==> src/rtl/snake_pkg.sv <==
// Shared types for the snake body engine: direction and FSM state encodings.
package snake_pkg;

  typedef enum logic [2:0] {
    DIR_NONE  = 3'd0,
    DIR_UP    = 3'd1,
    DIR_DOWN  = 3'd2,
    DIR_LEFT  = 3'd3,
    DIR_RIGHT = 3'd4
  } dir_t;

  typedef enum logic [1:0] {
    S_IDLE   = 2'd0,
    S_CHECK  = 2'd1,
    S_COMMIT = 2'd2,
    S_DEAD   = 2'd3
  } state_t;

  function automatic dir_t dir_reverse(input dir_t d);
    case (d)
      DIR_UP:    return DIR_DOWN;
      DIR_DOWN:  return DIR_UP;
      DIR_LEFT:  return DIR_RIGHT;
      DIR_RIGHT: return DIR_LEFT;
      default:   return DIR_NONE;
    endcase
  endfunction

endpackage

==> src/rtl/snake_next_head.sv <==
// Combinational next-head cell: one step in dir_i, with edge wrap or wall detection.
module snake_next_head
  import snake_pkg::*;
#(
  parameter int COORD_W = 6,
  parameter int GRID_W  = 40,
  parameter int GRID_H  = 30
) (
  input  logic [COORD_W-1:0] x_i,
  input  logic [COORD_W-1:0] y_i,
  input  dir_t               dir_i,
  input  logic               wrap_i,
  output logic [COORD_W-1:0] x_o,
  output logic [COORD_W-1:0] y_o,
  output logic               wall_o
);

  localparam logic [COORD_W-1:0] XMAX = COORD_W'(GRID_W - 1);
  localparam logic [COORD_W-1:0] YMAX = COORD_W'(GRID_H - 1);
  localparam logic [COORD_W-1:0] ONE  = COORD_W'(1);

  always_comb begin
    x_o    = x_i;
    y_o    = y_i;
    wall_o = 1'b0;
    case (dir_i)
      DIR_UP:
        if (y_i == '0) begin
          wall_o = !wrap_i;
          y_o    = YMAX;
        end else y_o = y_i - ONE;
      DIR_DOWN:
        if (y_i == YMAX) begin
          wall_o = !wrap_i;
          y_o    = '0;
        end else y_o = y_i + ONE;
      DIR_LEFT:
        if (x_i == '0) begin
          wall_o = !wrap_i;
          x_o    = XMAX;
        end else x_o = x_i - ONE;
      DIR_RIGHT:
        if (x_i == XMAX) begin
          wall_o = !wrap_i;
          x_o    = '0;
        end else x_o = x_i + ONE;
      default: ;
    endcase
  end

endmodule

==> src/rtl/snake_body_engine.sv <==
// Snake body store and step sequencer: latch next head, scan body for a hit one
// segment per cycle, then shift the body in a single commit cycle.
module snake_body_engine
  import snake_pkg::*;
#(
  parameter int MAX_LEN   = 32,
  parameter int COORD_W   = 6,
  parameter int GRID_W    = 40,
  parameter int GRID_H    = 30,
  parameter int START_X   = 20,
  parameter int START_Y   = 15,
  parameter int START_LEN = 3
) (
  input  logic                         clock,
  input  logic                         resetn,
  input  logic                         tick,
  input  logic                         up,
  input  logic                         down,
  input  logic                         left,
  input  logic                         right,
  input  logic                         grow,
  input  logic                         wrap_mode,
  input  logic [$clog2(MAX_LEN)-1:0]   rd_idx,
  output logic [COORD_W-1:0]           rd_x,
  output logic [COORD_W-1:0]           rd_y,
  output logic                         rd_valid,
  output logic [COORD_W-1:0]           head_x,
  output logic [COORD_W-1:0]           head_y,
  output logic [$clog2(MAX_LEN+1)-1:0] length,
  output logic                         busy,
  output logic                         step_done,
  output logic                         game_over
);

  localparam int IDXW = $clog2(MAX_LEN);
  localparam int LENW = $clog2(MAX_LEN + 1);

  state_t                            state_q;
  dir_t                              dir_q, btn_dir;
  logic [MAX_LEN-1:0][COORD_W-1:0]   seg_x_q, seg_y_q;
  logic [COORD_W-1:0]                nh_x_q, nh_y_q, calc_x, calc_y;
  logic                              calc_wall, hit;
  logic [LENW-1:0]                   len_q;
  logic [IDXW-1:0]                   chk_idx_q, chk_last_q, chk_last_d;
  logic                              pend_q, grow_lat_q, busy_q, done_q, over_q;

  always_comb begin
    case ({up, down, left, right})
      4'b1000: btn_dir = DIR_UP;
      4'b0100: btn_dir = DIR_DOWN;
      4'b0010: btn_dir = DIR_LEFT;
      4'b0001: btn_dir = DIR_RIGHT;
      default: btn_dir = DIR_NONE;
    endcase
  end

  snake_next_head #(
    .COORD_W(COORD_W),
    .GRID_W (GRID_W),
    .GRID_H (GRID_H)
  ) u_next_head (
    .x_i   (seg_x_q[0]),
    .y_i   (seg_y_q[0]),
    .dir_i (dir_q),
    .wrap_i(wrap_mode),
    .x_o   (calc_x),
    .y_o   (calc_y),
    .wall_o(calc_wall)
  );

  // With growth pending the tail stays put, so it must be scanned as well.
  assign chk_last_d = pend_q ? IDXW'(len_q - LENW'(1)) : IDXW'(len_q - LENW'(2));
  assign hit        = (seg_x_q[chk_idx_q] == nh_x_q) && (seg_y_q[chk_idx_q] == nh_y_q);

  always_ff @(posedge clock or negedge resetn) begin
    if (!resetn) begin
      state_q    <= S_IDLE;
      dir_q      <= DIR_NONE;
      pend_q     <= 1'b0;
      grow_lat_q <= 1'b0;
      len_q      <= LENW'(START_LEN);
      nh_x_q     <= '0;
      nh_y_q     <= '0;
      chk_idx_q  <= '0;
      chk_last_q <= '0;
      busy_q     <= 1'b0;
      done_q     <= 1'b0;
      over_q     <= 1'b0;
      for (int i = 0; i < MAX_LEN; i++) begin
        seg_x_q[i] <= (i < START_LEN) ? COORD_W'(START_X - i) : '0;
        seg_y_q[i] <= (i < START_LEN) ? COORD_W'(START_Y) : '0;
      end
    end else begin
      done_q <= 1'b0;
      if (grow) pend_q <= 1'b1;
      if (state_q != S_DEAD && btn_dir != DIR_NONE && btn_dir != dir_reverse(dir_q))
        dir_q <= btn_dir;

      case (state_q)
        S_IDLE:
          if (tick && dir_q != DIR_NONE) begin
            if (calc_wall) begin
              state_q <= S_DEAD;
              over_q  <= 1'b1;
            end else begin
              nh_x_q     <= calc_x;
              nh_y_q     <= calc_y;
              chk_idx_q  <= '0;
              chk_last_q <= chk_last_d;
              grow_lat_q <= pend_q;
              busy_q     <= 1'b1;
              state_q    <= S_CHECK;
            end
          end
        S_CHECK:
          if (hit) begin
            state_q <= S_DEAD;
            busy_q  <= 1'b0;
            over_q  <= 1'b1;
          end else if (chk_idx_q == chk_last_q) begin
            state_q <= S_COMMIT;
          end else begin
            chk_idx_q <= chk_idx_q + IDXW'(1);
          end
        S_COMMIT: begin
          seg_x_q <= {seg_x_q[MAX_LEN-2:0], nh_x_q};
          seg_y_q <= {seg_y_q[MAX_LEN-2:0], nh_y_q};
          // Only growth seen at CHECK entry is consumed; a grow arriving now waits.
          if (grow_lat_q) begin
            if (len_q < LENW'(MAX_LEN)) len_q <= len_q + LENW'(1);
            pend_q <= grow;
          end
          done_q  <= 1'b1;
          busy_q  <= 1'b0;
          state_q <= S_IDLE;
        end
        default: ;
      endcase
    end
  end

  assign rd_x      = seg_x_q[rd_idx];
  assign rd_y      = seg_y_q[rd_idx];
  assign rd_valid  = LENW'(rd_idx) < len_q;
  assign head_x    = seg_x_q[0];
  assign head_y    = seg_y_q[0];
  assign length    = len_q;
  assign busy      = busy_q;
  assign step_done = done_q;
  assign game_over = over_q;

endmodule

==> config.mk <==
export PLATFORM = ihp-sg13g2
export DESIGN_NAME = snake_body_engine
export DESIGN_NICKNAME = d
export VERILOG_FILES = /design/src/rtl/snake_pkg.sv /design/src/rtl/snake_next_head.sv /design/src/rtl/snake_body_engine.sv
export SDC_FILE = /design/constraint.sdc
export NUM_CORES = 1
export LEC_CHECK = 0
export BUFFER_PORTS_ARGS = -buffer_cell sg13g2_buf_2
export CAP_MARGIN = 20
export CORE_MARGIN = 17
export CORE_UTILIZATION = 60
export CTS_BUF_LIST = sg13g2_buf_16
export CTS_CLUSTER_SIZE = 8
export DETAILED_ROUTE_END_ITERATION = 10
export HOLD_SLACK_MARGIN = 0.02
export PLACE_DENSITY = 0.81
export SLEW_MARGIN = 30
export SYNTH_ARGS = -nofsm -noshare
export SYNTH_HDL_FRONTEND = slang
export SYNTH_SLANG_ARGS = --single-unit
==> constraint.sdc <==
create_clock -name clock -period 2.41 [get_ports clock]
set_clock_uncertainty 0.05 [all_clocks]
set_input_delay 0.482 -clock clock [delete_from_list [all_inputs] [get_ports clock]]
set_output_delay 0.482 -clock clock [all_outputs]
set_load 0.02 [all_outputs]
-- Word-level counts from Yosys, hierarchy flattened
Cells that the tools add are included.
- bits in registers: 422
- input bits: 14
- output and inout port bits: 34
- logic and storage cells: 175
- $add $sub $neg: 8
- $lt $le $gt $ge: 4
- equal/unequal tests: 24
- mux-type cells: 44
- bitwise logic cells: 1
- reductions and logical operators: 18
- operators with widths (cell ; number):
    $bmux W6 S5 ; 4
    $mux W6 ; 8
    $mux W5 ; 5
    $pmux W3 S4 ; 2
    $pmux W6 S2 ; 2
    $add A6 B1 Y6 const B ; 3
    $mux W1 ; 14
    $ne A2 B2 Y1 const B ; 7
    $eq A6 B6 Y1 ; 2
    $logic_not A6 Y1 ; 2
    $lt A5 B6 Y1 const B ; 2
    $sub A6 B1 Y6 const B ; 2
    $pmux W5 S2 ; 1
    $reduce_and A3 Y1 ; 3
    $reduce_bool A3 Y1 ; 3
    $mux W2 ; 4
    $reduce_and A4 Y1 ; 2
    $eq A3 B2 Y1 const B ; 2
    $eq A6 B5 Y1 const B ; 1
    $eq A6 B6 Y1 const B ; 1
    $lt A5 B6 Y1 ; 1
    $lt A6 B6 Y1 const B ; 1
    $pmux W2 S3 ; 1
    $add A5 B1 Y5 const B ; 1
    other kinds (22) ; 25

-- Longest topological paths before layout
Gate-level depths: netlist (run 1).
- word-level depth: 6
- mapped depth: 15
- gate-level depth less buffers: 10

-- Modules after synthesis
A second synthesis (run 1) with hierarchy kept.
- cell total of the unflattened synthesis: 1757
- area, all modules: 42959.1 um2
- modules (own cells, without submodules) (module ; instances ; cells each ; area each (um2) ; seq. area each (um2)):
    snake_body_engine ; 1 ; 1647 ; 41877.8 ; 20673.3
    snake_next_head ; 1 ; 110 ; 1081.2 ; 0.0

-- Least setup slack after synthesis (run 1)
No wires, ideal clock.
- path type: in2out
- start: in rd_idx[0]
- end: out rd_x[0]
- arrival: 1.799 ns
- required time: 1.878 ns
- path slack: 0.079 ns
- stages on the path: 6
- buffers on the path: 3
- cell sequence: buf_1 > buf_2 > buf_1 > mux4_1 > mux4_1 > mux2_1
- word-level cells in the longest chain between the ends: 2
- ends and longest elaborated chain (what ; line ; RTL):
    start: declaration ; snake_body_engine.sv:23 ; input logic [$clog2(MAX_LEN)-1:0] rd_idx,
    $bmux W6 S5 ; snake_body_engine.sv:142 ; assign rd_x = seg_x_q[rd_idx];
    $mux W6 (not written as such) ; snake_body_engine.sv:142 ;
    end: declaration ; snake_body_engine.sv:24 ; output logic [COORD_W-1:0] rd_x,
No other way between the ends. The select of a mux whose other input is x is not followed.

-- Worst setup path in the final report (run 1)
- start: in rd_idx[2]
- end: out rd_x[5]
Same word-level chain as after synthesis.

==> impl_metrics.env, run 1 <==
export IMPL_p_clk_share_pct=21.4
export IMPL_synth_seq_cells=422
export IMPL_critPathCaptureType="output port"
export IMPL_ys_seq_area_share_pct=47.9
export IMPL_die_x_um=302
export IMPL_drv_fanout=0
export IMPL_critPathLaunchType="input port"
export IMPL_nets=2031
export IMPL_grt_antenna_before_repair=0
export IMPL_drt_vias_per_instance=7.69
export IMPL_metal3_usage_pct=17.9
export IMPL_fin_crit_sh_pct=94.9
export IMPL_syn_area_um2=43200
export IMPL_crit_type="input port to output port"
export IMPL_wire_per_inst_um=39.1
export IMPL_tap_cells=0
export IMPL_syn_inst=1773
export IMPL_io_buffers=47
export IMPL_area_growth_synth_to_final_pct=8.96
export IMPL_setup_viol=0
export IMPL_outcome="finished clean"
export IMPL_antenna_cells=0
export IMPL_max_slew_margin_rel_pct=87.4
export IMPL_worstMarginPinSlew_ns=0.316
export IMPL_avgSynthCellArea_um2=24.4
export IMPL_yosysWarnings=1
export IMPL_drv_slew=0
export IMPL_rsz0062_at_grt="false"
export IMPL_cts_sinks=422
export IMPL_ant_nets=0
export IMPL_holdBufCountCts=0
export IMPL_finalCriticalPeriod_ns=2.29
export IMPL_grt_start_max_net_pins=9
export IMPL_crit_fanout=7
export IMPL_gr_max_usage_layer="Metal2"
export IMPL_p_int_mw=20.9
export IMPL_crit_arrival_ns=1.75
export IMPL_finalHoldViolCount=0
export IMPL_grt_total_usage_pct=11.2
export IMPL_die_area_um2=91400
export IMPL_cts_root_buf="buf_16"
export IMPL_drtIter0Drc=984
export IMPL_gp_congestion=0.488
export IMPL_grt_pass1_wl_mm=120
export IMPL_h_tree_depth=3
export IMPL_powerDensity_nw_per_um2=595
export IMPL_grt_overflow=0
export IMPL_vias=15500
export IMPL_cts_max_path_buffers=3
export IMPL_final_setup_tns_ns=0
export IMPL_use_metal2_pct=27.3
export IMPL_numCtsBuffers=62
export IMPL_start_util_pct=60.9
export IMPL_synthFlopType="dfrbpq_1"
export IMPL_rows=70
export IMPL_drive_gt1_share_pct=11.2
export IMPL_synth_nets=1787
export IMPL_drt_wl_total_mm=78.9
export IMPL_io_pins=48
export IMPL_cts_tree="built"
export IMPL_drt_first_pass_iters=5
export IMPL_ir_drop_mv=9.08
export IMPL_finalNonFillerCells=2019
export IMPL_p_leak_nw=1860
export IMPL_insertion_delay_ns=0.29
export IMPL_die_height_um=302
export IMPL_fmax_ghz=0.437
export IMPL_p_sw_mw=7.11
export IMPL_combPwrFrac_pct=31.7
export IMPL_grt_pass1_vias=16000
export IMPL_core_area_um2=70900
export IMPL_grt_util_metal4_pct=0.467
export IMPL_switching_share_pct=25.4
export IMPL_hpwl_mm=58.5
export IMPL_path_clk_slew_ns=0.02
export IMPL_min_path_type="flip-flop to flip-flop"
export IMPL_seq_power_share_pct=46.9
export IMPL_cap_viol_max_count=0
export IMPL_worstPathRequired_ns=1.88
export IMPL_post_place_cells=1951
export IMPL_synth_cell_type_count=38
export IMPL_route_detailed_drc=0
==> layer usage <==
layer / vias to the layer above / wire length (um) / share of wire, %
Metal2: 7468 / 40500 / 51
Metal5: - / 21 / 0.027
Metal1: 7616 / - / -
Metal3: 431 / 35300 / 45
Metal4: 4 / 3110 / 3.9
==> sequential cells by signal, summed over array words and instances (netlist names) <==
name,flops
chk_idx_q,5
nh_y_q,6
nh_x_q,6
chk_last_q,5
seg_y_q,186
state_q,2
pend_q,1
length,6
head_x,6
step_done,1
grow_lat_q,1
seg_x_q,186
game_over,1
dir_q,3
head_y,6
busy,1
==> worst paths after layout <==
path / startpoint / end / slack, ns / cells past startpoint
max in group asynchronous: resetn / length[1] / 0.93 / 6
worst min register to register: seg_y_q[14] / seg_y_q[20] / 0.22 / 1
min in group asynchronous: resetn / seg_y_q[6] / 0.60 / 2
worst max register to register: chk_idx_q[0] / chk_idx_q[3] / 0.14 / 14
worst min-delay path: seg_y_q[14] / seg_y_q[20] / 0.22 / 1
worst max-delay path: rd_idx[2] / rd_x[5] / 0.12 / 8
==> placed cells by master, fill, tap and decap left out, types with 29 or more instances in the layout <==
master,instances
a21oi_1,38
buf_1,223
buf_16,65
buf_2,103
dfrbpq_1,422
inv_1,40
mux2_1,433
mux4_1,191
nand2_1,88
nand3_1,31
nor2_1,56
nor3_1,29
o21ai_1,89
==> power by group through the flow <==
stage / combinational, mW / sequential [mW] / clock, mW
finish: 8.87 / 13.1 / 5.98
global route: 9.40 / 13.3 / 6.21
CTS: 8.79 / 13.1 / 5.97
detailed placement: 8.70 / 13.2 / 0
global placement: 8.53 / 13.1 / 0
floorplan: 7.52 / 12.6 / 0
==> worst max-delay path: stages <==
cell and delay [ns]:
buf_2 0.10, buf_2 0.17, buf_8 0.13, buf_1 0.22, mux4_1 0.20, mux4_1 0.20, mux2_1 0.13, buf_2 0.11
==> cells by family (layout without fill, tap and decap cells) <==
family	Yosys count	after routing	share of synthesized area, %
AOI/OAI and AO/OA	160	160	3.61
xor gates and xnor gates	32	32	1.08
buffers and inverters	227	473	6.06
DFF	422	422	47.9
muxes	624	624	35.0
and+or+nand+nor	308	308	6.32
==> synthesized netlist by cell type (5+ instances only) <==
master      n  area share (%)
or2_1       9            0.19
buf_2      18            0.38
nor2b_1     7            0.15
a21o_1     11            0.32
and2_1     16            0.34
nand2b_1   21            0.44
mux4_1    191              17
nand3_1    31            0.65
a21oi_1    38            0.80
nand2_1    88             1.5
o21ai_1    89             1.9
a22oi_1    14            0.35
a221oi_1    8            0.27
or3_1       7            0.21
nor4_1      9            0.23
nand3b_1    5            0.15
buf_16     12             1.3
mux2_1    433              18
xor2_1     12            0.40
buf_8      24             1.3
xnor2_1    20            0.67
nor2_1     57            0.96
buf_4      19            0.64
nand2_2     5            0.13
buf_1     107             1.8
or4_1       6            0.20
inv_1      40            0.50
nand4_1     8            0.20
nor3_1     29            0.61
dfrbpq_1  422              48
==> timing repair <==
item	in CTS	in global routing
resized for setup	0	1
setup buffers	0	2
setup endpoints to repair	0	9
==> through the flow <==
stage / hold slack, ns / utilization [%] / area, um2 / worst slack, ns / total power, mW
finish: 0.217 / 66.4 / 47000 / 0.123 / 28.0
global route: 0.225 / 66.4 / 47000 / 0.0141 / 28.9
CTS: 0.207 / 66.3 / 47000 / 0.0282 / 27.9
detailed placement: 0.214 / 62.2 / 44100 / 0.0872 / 21.9
global placement: 0.212 / 62.2 / 44100 / 0.0948 / 21.6
floorplan: 0.208 / - / 43200 / 0.0792 / 20.1
==> final cells by class <==
type                            instances  area [um2]
Timing Repair Buffer                  360        3240
Fill cell                            2955       23800
Sequential cell                       422       20700
Clock inverter                          1        7.26
Clock buffer                           65        2950
Multi-Input combinational cell       1124       19900
Inverter                               47         290
(Power assumes the default switching activity.)
==> inputs of run 2 (changes only) <==
--- a/config.mk
+++ b/config.mk
@@ -7,7 +7,6 @@
 export LEC_CHECK = 0
 export BUFFER_PORTS_ARGS = -buffer_cell sg13g2_buf_2
 export CAP_MARGIN = 20
-export CORE_MARGIN = 17
 export CORE_UTILIZATION = 60
 export CTS_BUF_LIST = sg13g2_buf_16
 export CTS_CLUSTER_SIZE = 8
==> run 2 against run 1 <==
Sequential power about the same. Register-to-register slack about the same. Sequential share of layout area down 0.18 points. Critical path type unchanged. Power up 0.10%. Sequential cell count unchanged. Hold slack better by 0.015 ns. Non-clock buffer count up 7.
==> impl_metrics.env, run 2 (synthesis results as in run 1) <==
export IMPL_outcome="finished clean"
export IMPL_cp_top_family="multiplexers"
export IMPL_powerDensity_nw_per_um2=593
export IMPL_die_height_um=303
export IMPL_grt_pass1_vias=16100
export IMPL_final_cell_mix="mux2_1, dfrbpq_1, buf_1"
export IMPL_finalCriticalPeriod_ns=2.28
export IMPL_p_leak_nw=1860
export IMPL_drt_wl_total_mm=77.6
export IMPL_gp_congestion=0.480
export IMPL_grt_start_max_net_pins=9
export IMPL_layout_commonest_cell="mux2_1"
export IMPL_ant_nets=0
export IMPL_cap_viol_max_count=0
export IMPL_rsz0062_at_grt="false"
export IMPL_wire_per_inst_um=38.3
export IMPL_numCtsBuffers=62
export IMPL_crit_fanout=8
export IMPL_drive_gt1_share_pct=10.8
export IMPL_drt_first_pass_iters=5
export IMPL_route_detailed_drc=0
export IMPL_n_fill_cell=2939
export IMPL_whs_endpoint="seg_x_q[19]"
export IMPL_fin_area_um2=47200
export IMPL_start_util_pct=60.9
export IMPL_critPathCaptureType="output port"
export IMPL_die_area_um2=92000
export IMPL_fin_crit_sh_pct=94.8
export IMPL_cts_tree="built"
export IMPL_critPathLaunchType="input port"
export IMPL_path_clk_slew_ns=0.03
export IMPL_grt_pass1_wl_mm=120
export IMPL_rr_startpoint="chk_idx_q[0]"
export IMPL_antenna_cells=0
export IMPL_drt_vias_per_instance=7.58
export IMPL_vias=15300
export IMPL_rows=70
export IMPL_io_buffers=47
export IMPL_worstMarginPinSlew_ns=0.355
export IMPL_worstPathRequired_ns=1.88
export IMPL_cpPeakStageDelay_ns=0.32
export IMPL_cts_max_path_buffers=3
export IMPL_r2r_slack_ns=0.14
export IMPL_min_path_type="flip-flop to flip-flop"
export IMPL_top_regs="seg_x_q: 186 flops, seg_y_q: 186 flops"
export IMPL_finalHoldViolCount=0
export IMPL_drv_fanout=0
export IMPL_insertion_delay_ns=0.29
export IMPL_grt_total_usage_pct=10.9
export IMPL_crit_buf_inv=3
export IMPL_post_place_cells=1958
export IMPL_finalNonFillerCells=2026
export IMPL_finalPower_mw=28.0
export IMPL_h_tree_depth=3
export IMPL_grt_antenna_before_repair=0
export IMPL_crit_chain="buf_2 -> buf_1 -> mux4_1 -> mux4_1 -> mux2_1 -> buf_2"
export IMPL_grt_overflow=0
export IMPL_area_growth_synth_to_final_pct=9.41
export IMPL_setup_viol=0
export IMPL_core_area_um2=70900
export IMPL_drtIter0Drc=1024
export IMPL_crit_arrival_ns=1.75
export IMPL_holdCritStartpoint="seg_x_q[13]"
export IMPL_max_slew_margin_rel_pct=85.9
export IMPL_rr_worst_depth=15
export IMPL_io_pins=48
export IMPL_hold_depth=1
export IMPL_fmax_ghz=0.438
export IMPL_placed_area_um2=44300
export IMPL_drv_slew=0
export IMPL_nets=2038
export IMPL_whs_ns=0.232
export IMPL_worstReg2RegEnd="chk_idx_q[4]"
export IMPL_cts_sinks=422
export IMPL_ir_drop_mv=29.4
export IMPL_slowest_stage="mux4_1"
export IMPL_cts_root_buf="buf_16"
export IMPL_hpwl_mm=58.9
export IMPL_tap_cells=0
export IMPL_crit_type="input port to output port"
export IMPL_die_x_um=303
==> run 2: cell count changes in the layout (fill, tap and decap cells not counted), sizes merged <==
cell,change
buf,+7
==> run 2: stage by stage <==
stage	utilization, %	worst slack, ns	setup TNS [ns]
after global routing	66.7	0.0338	0
after detailed placement	62.4	-0.0726	-0.335
final	66.7	0.126	0
after CTS	66.6	0.0369	0
after floorplan	-	0.0792	0
after global placement	62.4	0.159	0
==> run 2: how the worst max path moves through the flow <==
stage | from | endpoint | slack [ns] | cells after the start
final | rd_idx[0] | rd_x[1] | 0.13 | 6
after global routing | chk_idx_q[0] | chk_idx_q[4] | 0.03 | 15
after CTS | chk_idx_q[0] | chk_idx_q[4] | 0.04 | 15
after detailed placement | chk_idx_q[0] | chk_idx_q[0] | -0.07 | 13
after global placement | rd_idx[0] | rd_x[1] | 0.16 | 6
after floorplan | rd_idx[0] | rd_x[0] | 0.08 | 6
==> run 2: layout make-up <==
type                       count  area, um2  share of cell area (%)
clock buffer                  65       2950                    6.24
sequential                   422      20700                    43.8
clock inverter                 1       7.26                  0.0154
multi-input combinational   1124      19900                    42.1
timing repair buffer         367       3430                    7.26
inverter                      47        290                   0.615
==> run 2: where the power goes <==
group,internal (mW),switching (mW)
Combinational,5.15,3.76
Sequential,11.9,1.26
Clock,3.92,2.03
==> run 2: metal layers <==
layer   vias to the layer above  routed length (um)  GRT usage, %
Metal1                     7623                   -             -
Metal2                     7328               39500          26.2
Metal3                      392               35600          17.8
Metal4                        4                2460         0.277
Metal5                        -                  24             0
==> run 2: timing repair <==
action | in CTS | in global routing
setup buffers | 1 | 1
hold buffers | 0 | 0
pin swaps | 1 | 0
setup endpoints to repair | 9 | 9
gates resized for setup | 1 | 2
hold endpoints to repair | 0 | 0
==> inputs of run 3 (changes only) <==
--- a/config.mk
+++ b/config.mk
@@ -12,7 +12,7 @@
 export CTS_CLUSTER_SIZE = 8
 export DETAILED_ROUTE_END_ITERATION = 10
 export HOLD_SLACK_MARGIN = 0.02
-export PLACE_DENSITY = 0.81
+export PLACE_DENSITY = 0.8
 export SLEW_MARGIN = 30
 export SYNTH_ARGS = -nofsm -noshare
 export SYNTH_HDL_FRONTEND = slang
==> run 3 against run 2 <==
Die area unchanged. Non-clock buffer count decreased by 6. Hold slack got worse by 0.011 ns. Critical path type unchanged. Critical endpoint is now rd_x[3]. Largest cell class unchanged.
==> impl_metrics.env, run 3 (synthesis results as in run 1) <==
export IMPL_outcome="finished clean"
export IMPL_rr_worst_depth=12
export IMPL_top_regs="seg_x_q: 186 flops, seg_y_q: 186 flops"
export IMPL_critPathLaunchType="input port"
export IMPL_start_util_pct=60.9
export IMPL_grt_start_max_net_pins=9
export IMPL_hpwl_mm=59.2
export IMPL_crit_type="input port to output port"
export IMPL_crit_arrival_ns=1.71
export IMPL_drv_slew=0
export IMPL_io_buffers=47
export IMPL_min_path_type="flip-flop to flip-flop"
export IMPL_layout_commonest_cell="mux2_1"
export IMPL_worstMarginPinSlew_ns=0.359
export IMPL_place_ws_ns=0.130
export IMPL_ir_drop_mv=7.70
export IMPL_powerDensity_nw_per_um2=595
export IMPL_r2r_slack_ns=0.17
export IMPL_die_area_um2=92000
export IMPL_io_pins=48
export IMPL_final_setup_tns_ns=0
export IMPL_drv_fanout=0
export IMPL_rr_startpoint="chk_idx_q[2]"
export IMPL_drt_wl_total_mm=78.7
export IMPL_fin_crit_sh_pct=93.0
export IMPL_antenna_cells=0
export IMPL_cts_tree="built"
export IMPL_grt_antenna_before_repair=0
export IMPL_numCtsBuffers=62
export IMPL_fmax_ghz=0.446
export IMPL_wire_per_inst_um=39.0
export IMPL_grt_pass1_vias=16300
export IMPL_drt_first_pass_iters=4
export IMPL_die_height_um=303
export IMPL_fin_area_um2=47100
export IMPL_core_area_um2=70900
export IMPL_critPathCaptureType="output port"
export IMPL_worstPathRequired_ns=1.88
export IMPL_placed_area_um2=44100
export IMPL_nets=2032
export IMPL_finalHoldViolCount=0
export IMPL_drtIter0Drc=1069
export IMPL_insertion_delay_ns=0.29
export IMPL_max_slew_margin_rel_pct=85.7
export IMPL_h_tree_depth=3
export IMPL_holdBufCountCts=0
export IMPL_gp_congestion=0.473
export IMPL_whs_endpoint="seg_y_q[20]"
export IMPL_p_leak_nw=1860
export IMPL_cts_sinks=422
export IMPL_die_x_um=303
export IMPL_rows=70
export IMPL_drt_vias_per_instance=7.68
export IMPL_grt_overflow=0
export IMPL_crit_fanout=8
export IMPL_route_detailed_drc=0
export IMPL_tap_cells=0
export IMPL_ant_nets=0
export IMPL_grt_total_usage_pct=11.0
export IMPL_area_growth_synth_to_final_pct=8.98
export IMPL_final_cell_mix="mux2_1, dfrbpq_1, buf_1"
export IMPL_drive_gt1_share_pct=11.1
export IMPL_finalCriticalPeriod_ns=2.24
export IMPL_setup_ws_ns=0.169
export IMPL_n_fill_cell=2963
export IMPL_worstReg2RegEnd="chk_idx_q[4]"
export IMPL_rsz0062_at_grt="false"
export IMPL_cts_root_buf="buf_16"
export IMPL_grt_pass1_wl_mm=122
export IMPL_cts_max_path_buffers=3
export IMPL_holdCritStartpoint="seg_y_q[14]"
export IMPL_cap_viol_max_count=0
export IMPL_setup_viol=0
export IMPL_path_clk_slew_ns=0.03
export IMPL_vias=15500
export IMPL_hold_depth=1
run 3: cell count changes in the layout (fill, tap and decap cells not counted), moves of 2 or more:
cell,previous run,this run
buf_2,88,101
buf_1,237,226
buf_4,11,13
buf_8,30,21
run 3: worst max path at each step:
| stage | start | to | slack [ns] | cells after the start |
|---|---|---|---|---|
| finish | rd_idx[2] | rd_x[3] | 0.17 | 7 |
| global route | chk_idx_q[2] | chk_idx_q[4] | 0.04 | 12 |
| CTS | chk_idx_q[3] | chk_idx_q[2] | 0.09 | 12 |
| detailed placement | chk_idx_q[0] | chk_idx_q[0] | 0.13 | 13 |
| global placement | chk_idx_q[1] | chk_idx_q[0] | 0.15 | 11 |
| floorplan | rd_idx[0] | rd_x[0] | 0.08 | 6 |
run 3: critical path: stages:
cell	delay, ns
buf_2	0.09
buf_1	0.22
buf_2	0.23
mux4_1	0.27
mux4_1	0.19
mux2_1	0.13
buf_2	0.10
run 3: power breakdown:
group / internal, mW / switching [mW] / total [mW]
clock network: 3.92 / 2.07 / 5.99
logic: 5.07 / 3.80 / 8.87
registers: 11.9 / 1.23 / 13.1
total: 20.9 / 7.10 / 28.0
run 3: area by class of cell:
class	instances	area, um2	share of cell area (%)
multi-input combinational	1124	19900	42.3
inverter	47	290	0.617
clock inverter	1	7.26	0.0154
clock buffer	65	2950	6.27
sequential	422	20700	43.9
timing repair buffer	361	3240	6.89
run 3: layer usage:
metal | global-route usage [%] | wire (um) | up-vias
Metal4 | 0.355 | 2650 | 2
Metal3 | 17.7 | 35700 | 403
Metal2 | 27.0 | 40400 | 7489
Metal1 | - | - | 7623
Metal5 | 0 | 1 | -
run 3: what timing repair did:
| action | 4_1_cts | 5_1_grt |
|---|---|---|
| setup buffers | 0 | 2 |
| resized for setup | 0 | 1 |
| setup endpoints to repair | 0 | 8 |
run 3: metrics by stage:
step,power (mW),util [%],instances,hold slack [ns]
CTS,27.9,66.4,2018,0.215
floorplan,20.1,-,1773,0.208
global placement,21.6,62.2,1952,0.211
detailed placement,21.9,62.2,1952,0.214
global route,28.9,66.4,2020,0.225
finish,28.0,66.4,2020,0.220
